<file path="src/rtl/muldiv_seq.sv">
// Multi-cycle RV32M multiply/divide sequencer: radix-2 shift-add multiply and restoring divide, one bit per cycle.
// Optional build macro MULDIV_EARLY_OUT_EN ends a multiply early once the remaining multiplier bits are all zero.
module muldiv_seq #(
  parameter int XLEN  = 32,
  parameter int CNT_W = $clog2(XLEN) + 1
) (
  input  logic            clk,
  input  logic            rst_n,
  input  logic            req_valid,
  output logic            req_ready,
  input  logic [2:0]      req_op,
  input  logic [XLEN-1:0] req_a,
  input  logic [XLEN-1:0] req_b,
  input  logic            flush,
  output logic            resp_valid,
  input  logic            resp_ready,
  output logic [XLEN-1:0] resp_data,
  output logic            busy
);

  typedef enum logic [1:0] {IDLE, CALC, FIXUP, DONE} state_t;

  localparam logic [CNT_W-1:0] CNT_MAX = CNT_W'(XLEN);
  localparam logic [CNT_W-1:0] CNT_ONE = CNT_W'(1);
  localparam logic [XLEN-1:0]  MIN_NEG = {1'b1, {(XLEN-1){1'b0}}};

  state_t              state_q, state_d;
  logic [2:0]          op_q, op_d;
  logic                neg_q, neg_d;
  logic [XLEN-1:0]     md_q, md_d;
  logic [XLEN-1:0]     mplier_q, mplier_d;
  logic [2*XLEN-1:0]   prod_q, prod_d;
  logic [CNT_W-1:0]    cnt_q, cnt_d;
  logic                resp_valid_q, resp_valid_d;
  logic [XLEN-1:0]     resp_data_q, resp_data_d;

  logic                is_mul;
  logic [XLEN:0]       add_x, add_y;
  logic [XLEN+1:0]     add_res;
  logic [XLEN-1:0]     rem_new;
  logic [2*XLEN-1:0]   prod_step;

  logic                sgn_a, sgn_b, neg_a, neg_b;
  logic [XLEN-1:0]     mag_a, mag_b;
  logic [2*XLEN-1:0]   mul_res;
  logic [XLEN-1:0]     quo, rem, fix_res;

  assign req_ready  = (state_q == IDLE) && !flush;
  assign busy       = (state_q != IDLE);
  assign resp_valid = resp_valid_q;
  assign resp_data  = resp_data_q;

  // Shared adder: multiply adds the multiplicand into the high half; divide
  // subtracts the divisor from the shifted partial remainder, carry-out = no borrow.
  always_comb begin
    is_mul  = !op_q[2];
    add_x   = is_mul ? {1'b0, prod_q[2*XLEN-1:XLEN]} : {prod_q[2*XLEN-1:XLEN], prod_q[XLEN-1]};
    add_y   = is_mul ? (mplier_q[0] ? {1'b0, md_q} : '0) : ~{1'b0, md_q};
    add_res = {1'b0, add_x} + {1'b0, add_y} + {{(XLEN+1){1'b0}}, !is_mul};
    rem_new = add_res[XLEN+1] ? add_res[XLEN-1:0] : add_x[XLEN-1:0];
    if (is_mul) begin
      prod_step = {add_res[XLEN:0], prod_q[XLEN-1:1]};
    end else begin
      prod_step = {rem_new, prod_q[XLEN-2:0], add_res[XLEN+1]};
    end
  end

  always_comb begin
    sgn_a = !(req_op == 3'b011 || req_op == 3'b101 || req_op == 3'b111);
    sgn_b = (req_op == 3'b000 || req_op == 3'b001 || req_op == 3'b100 || req_op == 3'b110);
    neg_a = sgn_a && req_a[XLEN-1];
    neg_b = sgn_b && req_b[XLEN-1];
    mag_a = neg_a ? -req_a : req_a;
    mag_b = neg_b ? -req_b : req_b;

    mul_res = neg_q ? -prod_q : prod_q;
    quo     = prod_q[XLEN-1:0];
    rem     = prod_q[2*XLEN-1:XLEN];
    case (op_q)
      3'b000:                 fix_res = mul_res[XLEN-1:0];
      3'b001, 3'b010, 3'b011: fix_res = mul_res[2*XLEN-1:XLEN];
      3'b100, 3'b101:         fix_res = neg_q ? -quo : quo;
      default:                fix_res = neg_q ? -rem : rem;
    endcase
  end

  always_comb begin
    state_d      = state_q;
    op_d         = op_q;
    neg_d        = neg_q;
    md_d         = md_q;
    mplier_d     = mplier_q;
    prod_d       = prod_q;
    cnt_d        = cnt_q;
    resp_valid_d = resp_valid_q;
    resp_data_d  = resp_data_q;

    case (state_q)
      IDLE: begin
        if (req_valid && req_ready) begin
          op_d  = req_op;
          cnt_d = '0;
          if (!req_op[2]) begin
            md_d     = mag_a;
            mplier_d = mag_b;
            prod_d   = '0;
            neg_d    = neg_a ^ neg_b;
            state_d  = CALC;
          end else begin
            md_d     = mag_b;
            mplier_d = '0;
            prod_d   = {{XLEN{1'b0}}, mag_a};
            neg_d    = req_op[1] ? neg_a : (neg_a ^ neg_b);
            if (req_b == '0) begin
              resp_data_d  = req_op[1] ? req_a : '1;
              resp_valid_d = 1'b1;
              state_d      = DONE;
            end else if (!req_op[0] && req_a == MIN_NEG && req_b == '1) begin
              resp_data_d  = req_op[1] ? '0 : MIN_NEG;
              resp_valid_d = 1'b1;
              state_d      = DONE;
            end else begin
              state_d = CALC;
            end
          end
        end
      end
      CALC: begin
        cnt_d    = cnt_q + CNT_ONE;
        prod_d   = prod_step;
        mplier_d = mplier_q >> 1;
        if (cnt_d == CNT_MAX) begin
          state_d = FIXUP;
        end
`ifdef MULDIV_EARLY_OUT_EN
        // Skipped iterations would only shift the product right, so align it in one step.
        else if (is_mul && mplier_d == '0) begin
          prod_d  = prod_step >> (CNT_MAX - cnt_d);
          state_d = FIXUP;
        end
`endif
      end
      FIXUP: begin
        resp_data_d  = fix_res;
        resp_valid_d = 1'b1;
        state_d      = DONE;
      end
      DONE: begin
        if (resp_ready) begin
          resp_valid_d = 1'b0;
          state_d      = IDLE;
        end
      end
      default: state_d = IDLE;
    endcase

    // Abort wins over accept and over the response handshake; old data stays visible.
    if (flush) begin
      state_d      = IDLE;
      resp_valid_d = 1'b0;
      resp_data_d  = resp_data_q;
    end
  end

  always_ff @(posedge clk or negedge rst_n) begin
    if (!rst_n) begin
      state_q      <= IDLE;
      op_q         <= '0;
      neg_q        <= 1'b0;
      md_q         <= '0;
      mplier_q     <= '0;
      prod_q       <= '0;
      cnt_q        <= '0;
      resp_valid_q <= 1'b0;
      resp_data_q  <= '0;
    end else begin
      state_q      <= state_d;
      op_q         <= op_d;
      neg_q        <= neg_d;
      md_q         <= md_d;
      mplier_q     <= mplier_d;
      prod_q       <= prod_d;
      cnt_q        <= cnt_d;
      resp_valid_q <= resp_valid_d;
      resp_data_q  <= resp_data_d;
    end
  end

endmodule

</file>
<file path="config.mk">
export PLATFORM = ihp-sg13g2
export DESIGN_NAME = muldiv_seq
export DESIGN_NICKNAME = d
export VERILOG_FILES = /design/src/rtl/muldiv_seq.sv
export SDC_FILE = /design/constraint.sdc
export NUM_CORES = 1
export LEC_CHECK = 0
export ABC_AREA = 1
export BUFFER_PORTS_ARGS = -buffer_cell sg13g2_buf_2
export CORE_MARGIN = 22
export CORE_UTILIZATION = 52
export DETAILED_ROUTE_END_ITERATION = 10
export PLACE_DENSITY = 0.73
export SLEW_MARGIN = 20
export SYNTH_ARGS = -nofsm -noshare
export SYNTH_HDL_FRONTEND = slang
export SYNTH_SLANG_ARGS = --single-unit
</file>
<file path="constraint.sdc">
create_clock -name clk -period 4.2 [get_ports clk]
set_input_delay 0.42 -clock clk [delete_from_list [all_inputs] [get_ports clk]]
set_output_delay 0.42 -clock clk [all_outputs]
set_load 0.03 [all_outputs]
</file>
==> impl_results.md, run 1 <==
- Run status: complete, but fails checks
- Violated checks: fanout limit
- Post-layout total power: 11280 µW
- Area growth, synth to finish: 7.175%
- Number of hold violations in the final report: 0
- Synthesized instance count: between 2000 and 2500
- Final HPWL from detailed placement: ~56000 µm
- Count of nets left with antenna violations after detail routing: 0
- Worst setup path startpoint: prod_q[1]
- Commonest non-fill, non-tap cells in the layout: 463 x sg13g2_nand2_1, 300 x sg13g2_o21ai_1, 237 x sg13g2_inv_1
- Antenna violations before repair: 0
- Input/output buffers: 106
- Worst vdd ir: ~22 mV
- Synthesized flop and latch total: 173
- Via-to-Cell Ratio: approximately 6.5
- Final estimated routing congestion in global placement: a little under 0.6
- RR Startpoint: prod_q[1]
- Total clock sinks: approximately 170
- Cell with the largest stage delay on the worst path: sg13g2_dfrbpq_1
- Internal cell power: ~6500 µW
- Max Cap Viol: 0
- Distinct cell type count after synthesis: 35
- Final Cell Area: ~0.029 mm²
- Leakage power figure: around 1.5 µW
- Remaining design rule violation count: 0
- Category of the critical setup timing path: reg -> reg
- Core Region: about 0.051 mm²
- Hold Path Origin: resp_ready
- Number of rows in the core area: between 50 and 60
- Final Cycle Share: 94.90%
- Cell area after technology mapping: roughly 0.027 mm²
- Area share of xor/xnor cells in the synthesized design: ~6%
- Synthesized-area fraction occupied by ao, oa, aoi and oai cells: between 20% and 30%
- Violation count after the first detailed-routing iteration: 1076
- Number of max-fanout violations in the final report: 1
- Largest net degree at the start of global routing: 17
- Skew-Pair Late Insertion Delay: 380 ps
- Max H-tree Level: 5
- I/O pins: between 100 and 150
- Slack of the critical path: approximately 210 ps
- Vias after detailed routing: between 15000 and 20000
- Final layout net count: 2500
- Post-DR wirelength/cell: ~28 µm
- CP endpoint kind: register
- Final Slew Violations: 0
- Net switching component of the power: a little under 5000 µW
- Aggregate routed wire length: 67240 µm
- Wire length of the first global-routing pass: 103000 µm
- Clock root buffer master: sg13g2_buf_8
- Hold buffer count at CTS: 0
- # fillers: 2972
- Final core utilization: a little under three fifths
- Post-Syn Area per Cell: between 10 and 15 µm²
- Maximum cell stage delay along the critical path: between 200 and 250 ps
- Clock transition at the register clock pins on the worst setup and hold paths after CTS: ~30 ps
- Post-place instance area: between 0.02 and 0.03 mm²
- Die Span X: around 270 µm
- Relative max-transition margin: between 80 and 90%
- Yosys warning total: 1
- Most frequent CP cell: sg13g2_nor2_2
- Bufs on Longest Clock Path: 3
- Register area share after synthesis: a little under a third
- Required @ worst endpoint: between 4000 and 5000 ps
- Die footprint: between 0.07 and 0.08 mm²
- Y dimension of the die: 271.3 µm
- Synthesized netlist net count: 2330
- Basic-gate share of the synthesized area counting and, or, nand and nor cells: between 20 and 30%
- Final critical delay including setup and external delays: between 3000 and 4000 ps
- Part of the power in the clock network: ~15%
- Class of the tightest hold or removal check: in -> reg
- Sequential fraction of design power: around a third
- Maximum achievable frequency: ~250 MHz
- Global-route congestion overflow total: 0
- Critical path data arrival time: 4240 ps
- Effective utilization at floorplan: around 53%
- CTS Buf Count: 49
- Pre-CTS setup slack: roughly 280 ps
- Number of well-tap cells placed: 0
- Main combinational cell family by area after synthesis: simple AND/OR/NAND/NOR gates
- Final setup vio count: 0
- Startpoint kind of the worst setup timing path: register
- Worst Tran Pin Value: 400.8 ps
- Vias in the first global route: between 15000 and 20000
- Pwr dens: roughly 390 mW/mm²
- Ant diodes: 0
- Most frequent standard cell in the layout excluding fill and tap cells: sg13g2_nand2_1
- Global router's overall resource usage: roughly an eighth
- Multiplexer share of the synthesized area: 0%
- Share of power burned in combinational logic: 52.3%
- Final worst clock skew: around 11 ps
- Layout cell share with drive strength beyond 1: 8.528%
- CTS tree: done
- Number of search-and-repair iterations in the first detailed-routing pass: 6
- Critical-path maximum fanout: 7
- Switching power as a share of total power: 42.64%
cell families (layout without fill, tap and decap cells):
| group | count (synthesis) | after routing |
|---|---|---|
| simple gates | 954 | 954 |
| compound gates | 602 | 602 |
| buf+inv | 418 | 599 |
| flops | 173 | 173 |
| xor+xnor | 111 | 111 |
per-stage QoR:
stage | cells | TNS [ps] | hold slack [ps]
6_report | 2439 | 0 | 260.3
2_1_floorplan | 2258 | 0 | 261.2
5_1_grt | 2439 | -0.8953 | 249.4
4_1_cts | 2436 | 0 | 235.6
3_5_place_dp | 2374 | 0 | 281.8
3_3_place_gp | 2374 | 0 | 273.5
registers in the layout, indices dropped and copies added, names as in the netlist:
| register | cells |
|---|---|
| op_q | 3 |
| md_q | 32 |
| prod_q | 64 |
| resp_valid | 1 |
| state_q | 2 |
| neg_q | 1 |
| mplier_q | 32 |
| cnt_q | 6 |
| resp_data | 32 |
synth_stat cells (all sizes together):
cell type | n | area share [%]
dfrbpq | 173 | 32
nor2 | 192 | 5.5
nand4 | 15 | 0.61
o21ai | 300 | 10
xor2 | 14 | 0.76
and2 | 8 | 0.27
or2 | 7 | 0.24
a21oi | 215 | 7.3
nor2b | 27 | 0.93
nand3 | 95 | 3.2
nand2 | 474 | 13
dlygate4sd2 | 1 | 0.054
nand3b | 27 | 1.3
inv | 239 | 5.1
a22oi | 80 | 3.2
nor4 | 8 | 0.36
xnor2 | 97 | 5.2
nand2b | 59 | 2.0
and3 | 3 | 0.14
buf | 178 | 7.5
a221oi | 7 | 0.38
nor3 | 39 | 1.3
worst max-delay path, delay by kind of cell, from the launching register on:
family	cells	cell delay [ps]
AOI/OAI and AO/OA	7	700
buffers and inverters	1	190
and+or+nand+nor	23	2760
DFF	1	220
power groups by stage:
stage          clock network, µW  logic (µW)  registers, µW
3_3_place_gp                   0        5630           3650
2_1_floorplan                  0        4790           3430
4_1_cts                     1720        5770           3650
5_1_grt                     1790        6570           3710
3_5_place_dp                   0        5740           3660
6_report                    1730        5900           3660
path summary, 6_finish.rpt:
kind,endpoint,slack (ps),cells past startpoint
setup / recovery,resp_data[16],210,31
hold / removal,state_q[1],260,3
setup reg to reg,resp_data[16],210,31
hold reg to reg,resp_data[17],280,2
max in group asynchronous,md_q[18],2770,5
min in group asynchronous,resp_data[23],340,1
final cells by class:
class / count / area, µm² / area share, %
Clock buffer: 49 / 1504 / 5.226
Clock inverter: 13 / 70.76 / 0.2459
Inverter: 239 / 1374 / 4.772
Multi-Input combinational cell: 1667 / 14990 / 52.09
Sequential cell: 173 / 8475 / 29.45
Timing Repair Buffer: 298 / 2366 / 8.220
routing by layer:
metal	GRT usage (%)	vias up	wire [µm]
Metal5	0.1361	-	383
Metal3	20.21	653	31520
Metal1	-	7855	-
Metal2	26.81	7300	30010
Metal4	1.406	20	5326
what timing repair did:
item / in CTS / in global routing
setup buffers: 0 / 3
gates resized for setup: 0 / 4
endpoints found under the setup margin: 0 / 38
(Power assumes the default switching activity.)
==> inputs of run 2 (changes only) <==
CORE_ASPECT_RATIO = 0.9   (was unset)
CTS_BUF_LIST = sg13g2_buf_8   (was unset)
==> impl_results.md, run 2 (synthesis results as in run 1) <==
- Cell with the largest stage delay on the worst path: sg13g2_dfrbpq_1
- Remaining design rule violation count: 0 (unchanged)
- Final Cycle Share: 92.19% (-2.7 points)
- Number of hold violations in the final report: 0 (unchanged)
- Maximum cell stage delay along the critical path: 240 ps (+20 ps)
- Routed wl Metal4: 4298 µm (-19%)
- Final estimated routing congestion in global placement: 0.5912 (+1.7%)
- Final HPWL from detailed placement: 55950 µm (+0.53%)
- Final layout net count: 2509 (+0.36%)
- Number of well-tap cells placed: 0 (unchanged)
- Worst-case register-to-register setup slack: 330 ps (+110 ps)
- Sum Neg Setup Slack: 0 ps (unchanged)
- Max H-tree Level: 5 (unchanged)
- Leakage power figure: 1.497 µW (+0.28%)
- Max Cap Viol: 0 (unchanged)
- Register Area: 0.008475 mm² (unchanged)
- Input/output buffers: 106 (unchanged)
- Via-to-Cell Ratio: 6.449 (-0.63%)
- Number of max-fanout violations in the final report: 1 (unchanged)
- Pwr dens: 384.8 mW/mm² (-1.8%)
- Count of buffering cells on the critical path with inverters included: 1 (unchanged)
- RR Startpoint: prod_q[1]
- I/O pins: 107 (unchanged)
- Core Region: 0.05060 mm² (about the same)
- Die Span X: 283.5 µm (+4.5%)
- Final worst clock skew: 16.10 ps (+5.200 ps)
- Vias in the first global route: 15070 (-1.4%)
- Worst Reg2Reg Path Length in Cells: 28 (-9.7%)
- Number of search-and-repair iterations in the first detailed-routing pass: 5 (-1)
- Die footprint: 0.07361 mm² (about the same)
- Skew-Pair Late Insertion Delay: 320 ps (-60 ps)
- Wire length of the first global-routing pass: 102700 µm (-0.22%)
- Most frequent CP cell: sg13g2_nor2_2
- Total clock sinks: 173 (unchanged)
- Effective utilization at floorplan: 53.07% (about the same)
- Clock transition at the register clock pins on the worst setup and hold paths after CTS: 30 ps (about the same)
- Global-route congestion overflow total: 0 (unchanged)
- Number of rows in the core area: 56 (-5.1%)
- Critical path destination: resp_data[25]
- Critical path data arrival time: 4080 ps (-160 ps)
- Most frequent standard cell in the layout excluding fill and tap cells: sg13g2_nand2_1
- Startpoint kind of the worst setup timing path: register
- Required @ worst endpoint: 4400 ps (-50 ps)
- Post-DR wirelength/cell: 27.61 µm (+0.17%)
- Final Slew Violations: 0 (unchanged)
- CP endpoint kind: register
- Crit path depth: 28 (-9.7%)
- Setup repair after global routing missed its margin: no
- Largest net degree at the start of global routing: 17 (unchanged)
- Run status: complete, but fails checks
- Vias after detailed routing: 15790 (-0.27%)
- Worst setup path startpoint: prod_q[1]
- Maximum achievable frequency: 258.3 MHz (+2.9%)
- Class of the tightest hold or removal check: reg -> reg
- Wire length on Metal3: 33340 µm (+5.8%)
- Bufs on Longest Clock Path: 3 (unchanged)
- Global router's overall resource usage: 11.80% (-0.14 points)
- Ant diodes: 0 (unchanged)
- Dominant delay contributor by cell family on the critical path: simple AND/OR/NAND/NOR gates
- Capture point of the worst reg-to-reg path: resp_data[25]
- Final critical delay including setup and external delays: 3872 ps (-113.9 ps)
- Commonest non-fill, non-tap cells in the layout: 465 x sg13g2_nand2_1, 300 x sg13g2_o21ai_1, 237 x sg13g2_inv_1
- Count of nets left with antenna violations after detail routing: 0 (unchanged)
- Category of the critical setup timing path: reg -> reg
- Area growth, synth to finish: 6.115%
- Hold buffer count at CTS: 0 (unchanged)
- Top register by number of flip-flops: prod_q
- Final setup vio count: 0 (unchanged)
- Y dimension of the die: 259.6 µm (-4.3%)
- Violation count after the first detailed-routing iteration: 1118 (+3.9%)
- Worst Tran Pin Value: 485.6 ps (+84.87 ps)
- Routed length on Metal2: 29700 µm (-1.0%)
- Aggregate routed wire length: 67600 µm (+0.54%)
- Flip-flop count of the largest register after layout: 64 (unchanged)
- Worst vdd ir: 21.56 mV (-2.7%)
- Multi-input gate area in the final layout: 0.01499 mm² (about the same)
- Minimum hold slack: 287.3 ps (+27.02 ps)
- CTS Buf Count: 49 (unchanged)
- Antenna violations before repair: 0 (unchanged)
- # fillers: 3000 (+0.94%)
- Violated checks: fanout limit
- Relative max-transition margin: 80.63% (-3.4 points)
- Layout cell share with drive strength beyond 1: 8.660% (+0.13 points)
- CTS tree: done
- Clock root buffer master: sg13g2_buf_8
- Critical-path maximum fanout: 6 (-1)
==> run 2: per-layer routing <==
| layer | up-vias | global-route usage, % | share of wire, % |
|---|---|---|---|
| Metal5 | - | 0.1256 | 0.38 |
| Metal4 | 18 | 0.6539 | 6.4 |
| Metal3 | 630 | 20.92 | 49 |
| Metal2 | 7264 | 25.98 | 44 |
| Metal1 | 7874 | - | - |
==> run 2: how the worst min path moves through the flow <==
| stage | from | endpoint | slack, ps | cells after the start |
|---|---|---|---|---|
| after floorplan | cnt_q[4] | cnt_q[4] | 260 | 2 |
| after global placement | cnt_q[4] | cnt_q[4] | 280 | 2 |
| after detailed placement | cnt_q[4] | cnt_q[4] | 280 | 2 |
| after CTS | cnt_q[4] | cnt_q[4] | 290 | 2 |
| after global routing | resp_ready | state_q[1] | 270 | 3 |
| final | resp_data[14] | resp_data[14] | 290 | 2 |
==> run 2: what timing repair did <==
action / CTS / global route
endpoints found under the setup margin: 0 / 8
gates resized for setup: 0 / 1
hold endpoints to repair: 0 / 0
setup buffers: 0 / 7
==> run 2: power breakdown <==
part | switching, µW | internal (µW) | total [µW]
clock network | 549 | 865 | 1420
registers | 447 | 3190 | 3640
logic | 3760 | 2150 | 5910
total | 4750 | 6210 | 11000
==> run 2: final cells by class <==
class,count,share of cell area [%]
inverters,239,4.820
multi-input cells,1667,52.58
flip-flops and latches,173,29.74
clock buffers,49,4.056
clock inverters,13,0.2483
repair buffers,307,8.551
==> run 2: worst reg2reg max path: cells and delay by family (launching register included) <==
family / cells / stage delay [ps]
compound gates: 3 / 460
flops: 1 / 240
buf+inv: 1 / 110
simple gates: 24 / 2960
==> run 2: per-stage QoR <==
stage | total power (µW) | setup WS (ps) | instance area [µm²] | instances | util [%]
final | 10970 | 327.9 | 28500 | 2448 | 56.32
after global routing | 11720 | 11.02 | 28500 | 2448 | 56.32
after CTS | 10830 | 251.3 | 28440 | 2441 | 56.21
after detailed placement | 9408 | 259.9 | 27220 | 2379 | 53.79
after global placement | 9292 | 393.8 | 27220 | 2379 | 53.79
after floorplan | 8215 | 962.9 | 26850 | 2258 | -
==> inputs of run 3 (changes only) <==
CORE_UTILIZATION = 55   (was 52)
PLACE_DENSITY = 0.76   (was 0.73)
==> impl_results.md, run 3 (synthesis results as in run 1) <==
- Y dimension of the die: 253.6 µm (-2.3%)
- Leakage power figure: 1.364 µW (-8.8%)
- Global-route congestion overflow total: 0 (unchanged)
- Most frequent standard cell in the layout excluding fill and tap cells: sg13g2_nand2_1
- Startpoint kind of the worst setup timing path: register
- Worst-case register-to-register setup slack: 420 ps (+90 ps)
- Hold endpoint: resp_data[17]
- Die footprint: 0.07024 mm² (-4.6%)
- Class of the tightest hold or removal check: reg -> reg
- Capture point of the worst reg-to-reg path: prod_q[58]
- Final estimated routing congestion in global placement: 0.6024 (+1.9%)
- Worst Reg2Reg Path Length in Cells: 30 (+7.1%)
- Violation count after the first detailed-routing iteration: 1011 (-9.6%)
- Effective utilization at floorplan: 55.49% (+2.4 points)
- Skew-Pair Late Insertion Delay: 320 ps (about the same)
- Clock transition at the register clock pins on the worst setup and hold paths after CTS: 30 ps (about the same)
- CTS tree: done
- Maximum achievable frequency: 264.2 MHz (+2.3%)
- Final Cell Area: 0.02842 mm² (-0.25%)
- Post-place instance area: 0.02719 mm² (about the same)
- Run status: complete, but fails checks
- Area growth, synth to finish: 5.844%
- Top register by number of flip-flops: prod_q
- CP endpoint kind: register
- Remaining design rule violation count: 0 (unchanged)
- Die Span X: 276.9 µm (-2.3%)
- RR Startpoint: op_q[2]
- Dominant delay contributor by cell family on the critical path: buffers and inverters
- Critical-path maximum fanout: 8 (+2)
- Number of well-tap cells placed: 0 (unchanged)
- CTS Buf Count: 49 (unchanged)
- Count of nets left with antenna violations after detail routing: 0 (unchanged)
- Core Region: 0.04840 mm² (-4.3%)
- Total clock sinks: 173 (unchanged)
- Global router's overall resource usage: 12.22% (+0.42 points)
- Final critical delay including setup and external delays: 3785 ps (-87.45 ps)
- Category of the critical setup timing path: reg -> reg
- Required @ worst endpoint: 4390 ps (about the same)
- Worst vdd ir: 22.91 mV (+6.3%)
- Pwr dens: 384.9 mW/mm² (about the same)
- Post-DR wirelength/cell: 27.35 µm (-0.95%)
- Via-to-Cell Ratio: 6.511 (+0.97%)
- Most frequent CP cell: sg13g2_nand2_1
- Flip-flop count of the largest register after layout: 64 (unchanged)
- Final HPWL from detailed placement: 55360 µm (-1.0%)
- Input/output buffers: 106 (unchanged)
- Number of search-and-repair iterations in the first detailed-routing pass: 5 (unchanged)
- Max H-tree Level: 5 (unchanged)
- Relative max-transition margin: 82.18% (+1.5 points)
- Final setup vio count: 0 (unchanged)
- Final layout net count: 2499 (-0.40%)
- Clock root buffer master: sg13g2_buf_8
- Bufs on Longest Clock Path: 3 (unchanged)
- I/O pins: 107 (unchanged)
- Aggregate routed wire length: 66680 µm (-1.4%)
- Setup repair after global routing missed its margin: no
- Layout cell share with drive strength beyond 1: 8.696% (+0.036 points)
- Maximum cell stage delay along the critical path: 230 ps (about the same)
- Commonest non-fill, non-tap cells in the layout: 465 x sg13g2_nand2_1, 300 x sg13g2_o21ai_1, 237 x sg13g2_inv_1
- Vias after detailed routing: 15870 (+0.56%)
- Hold buffer count at CTS: 0 (unchanged)
- Critical path data arrival time: 3980 ps (-100 ps)
- Vias in the first global route: 15040 (-0.25%)
- Ant diodes: 0 (unchanged)
- Number of max-fanout violations in the final report: 1 (unchanged)
- Antenna violations before repair: 0 (unchanged)
- Final Slew Violations: 0 (unchanged)
- Final worst clock skew: 11.89 ps (-4.210 ps)
- Number of hold violations in the final report: 0 (unchanged)
- Hold Path Origin: resp_data[17]
- Final Cycle Share: 90.11% (-2.1 points)
- Number of rows in the core area: 55 (-1.8%)
- Count of buffering cells on the critical path with inverters included: 15 (+14)
- Sum Neg Setup Slack: 0 ps (unchanged)
- Cell with the largest stage delay on the worst path: sg13g2_dfrbpq_1
- Violated checks: fanout limit
- Max Cap Viol: 0 (unchanged)
- Depth of the worst hold-timing path: 2 (unchanged)
- Worst Tran Pin Value: 446.8 ps (-38.84 ps)
- Largest net degree at the start of global routing: 17 (unchanged)
- Wire length of the first global-routing pass: 101400 µm (-1.3%)
run 3: cell types whose count changed in the layout (fill, tap and decap cells not counted), sizes merged:
cell,previous run,this run
buf,356,346
run 3: stage by stage:
stage          power [µW]  util [%]  std cells  setup WS [ps]  hold WS [ps]
2_1_floorplan        8215         -       2258          962.9         261.2
3_3_place_gp         9241     56.18       2376          430.2         271.8
3_5_place_dp         9380     56.18       2376          265.3         277.5
4_1_cts             10790     58.71       2438          423.0         286.6
5_1_grt             11700     58.73       2438          18.55         291.9
6_report            10940     58.73       2438          415.3         287.4
run 3: how the worst max path moves through the flow:
stage / cells past startpoint / start / slack (ps) / end
after floorplan: 32 / req_b[1] / 960 / resp_data[12]
after global placement: 33 / req_b[1] / 430 / resp_data[15]
after detailed placement: 33 / req_b[0] / 270 / resp_data[24]
after CTS: 40 / mplier_q[0] / 420 / prod_q[39]
after global routing: 30 / op_q[2] / 20 / prod_q[58]
final: 30 / op_q[2] / 420 / prod_q[58]
run 3: worst min-delay path: stages, from the launching register on:
cell             delay [ps]
sg13g2_dfrbpq_1         170
sg13g2_nand2_1           40
sg13g2_o21ai_1           40
run 3: repair_timing:
action	CTS	global route
gates resized for setup	0	4
setup buffers	0	0
endpoints found under the setup margin	0	16
run 3: cell type report:
class,instances,area (µm²)
timing repair buffer,297,2364
multi-input combinational,1667,14990
sequential,173,8475
inverter,239,1374
clock buffer,49,1156
clock inverter,13,70.76
fill,2817,19970
run 3: routing by layer:
metal   track usage (%)  routed length [µm]
Metal5           0.2736                 515
Metal2            27.48               30070
Metal4           0.4517                4068
Metal3            21.25               32030
run 3: power by group:
group          internal, µW  total (µW)  switching [µW]
clock                   864        1400             535
sequential             3190        3660             464
combinational          2140        5890            3740
total                  6200       10900            4740
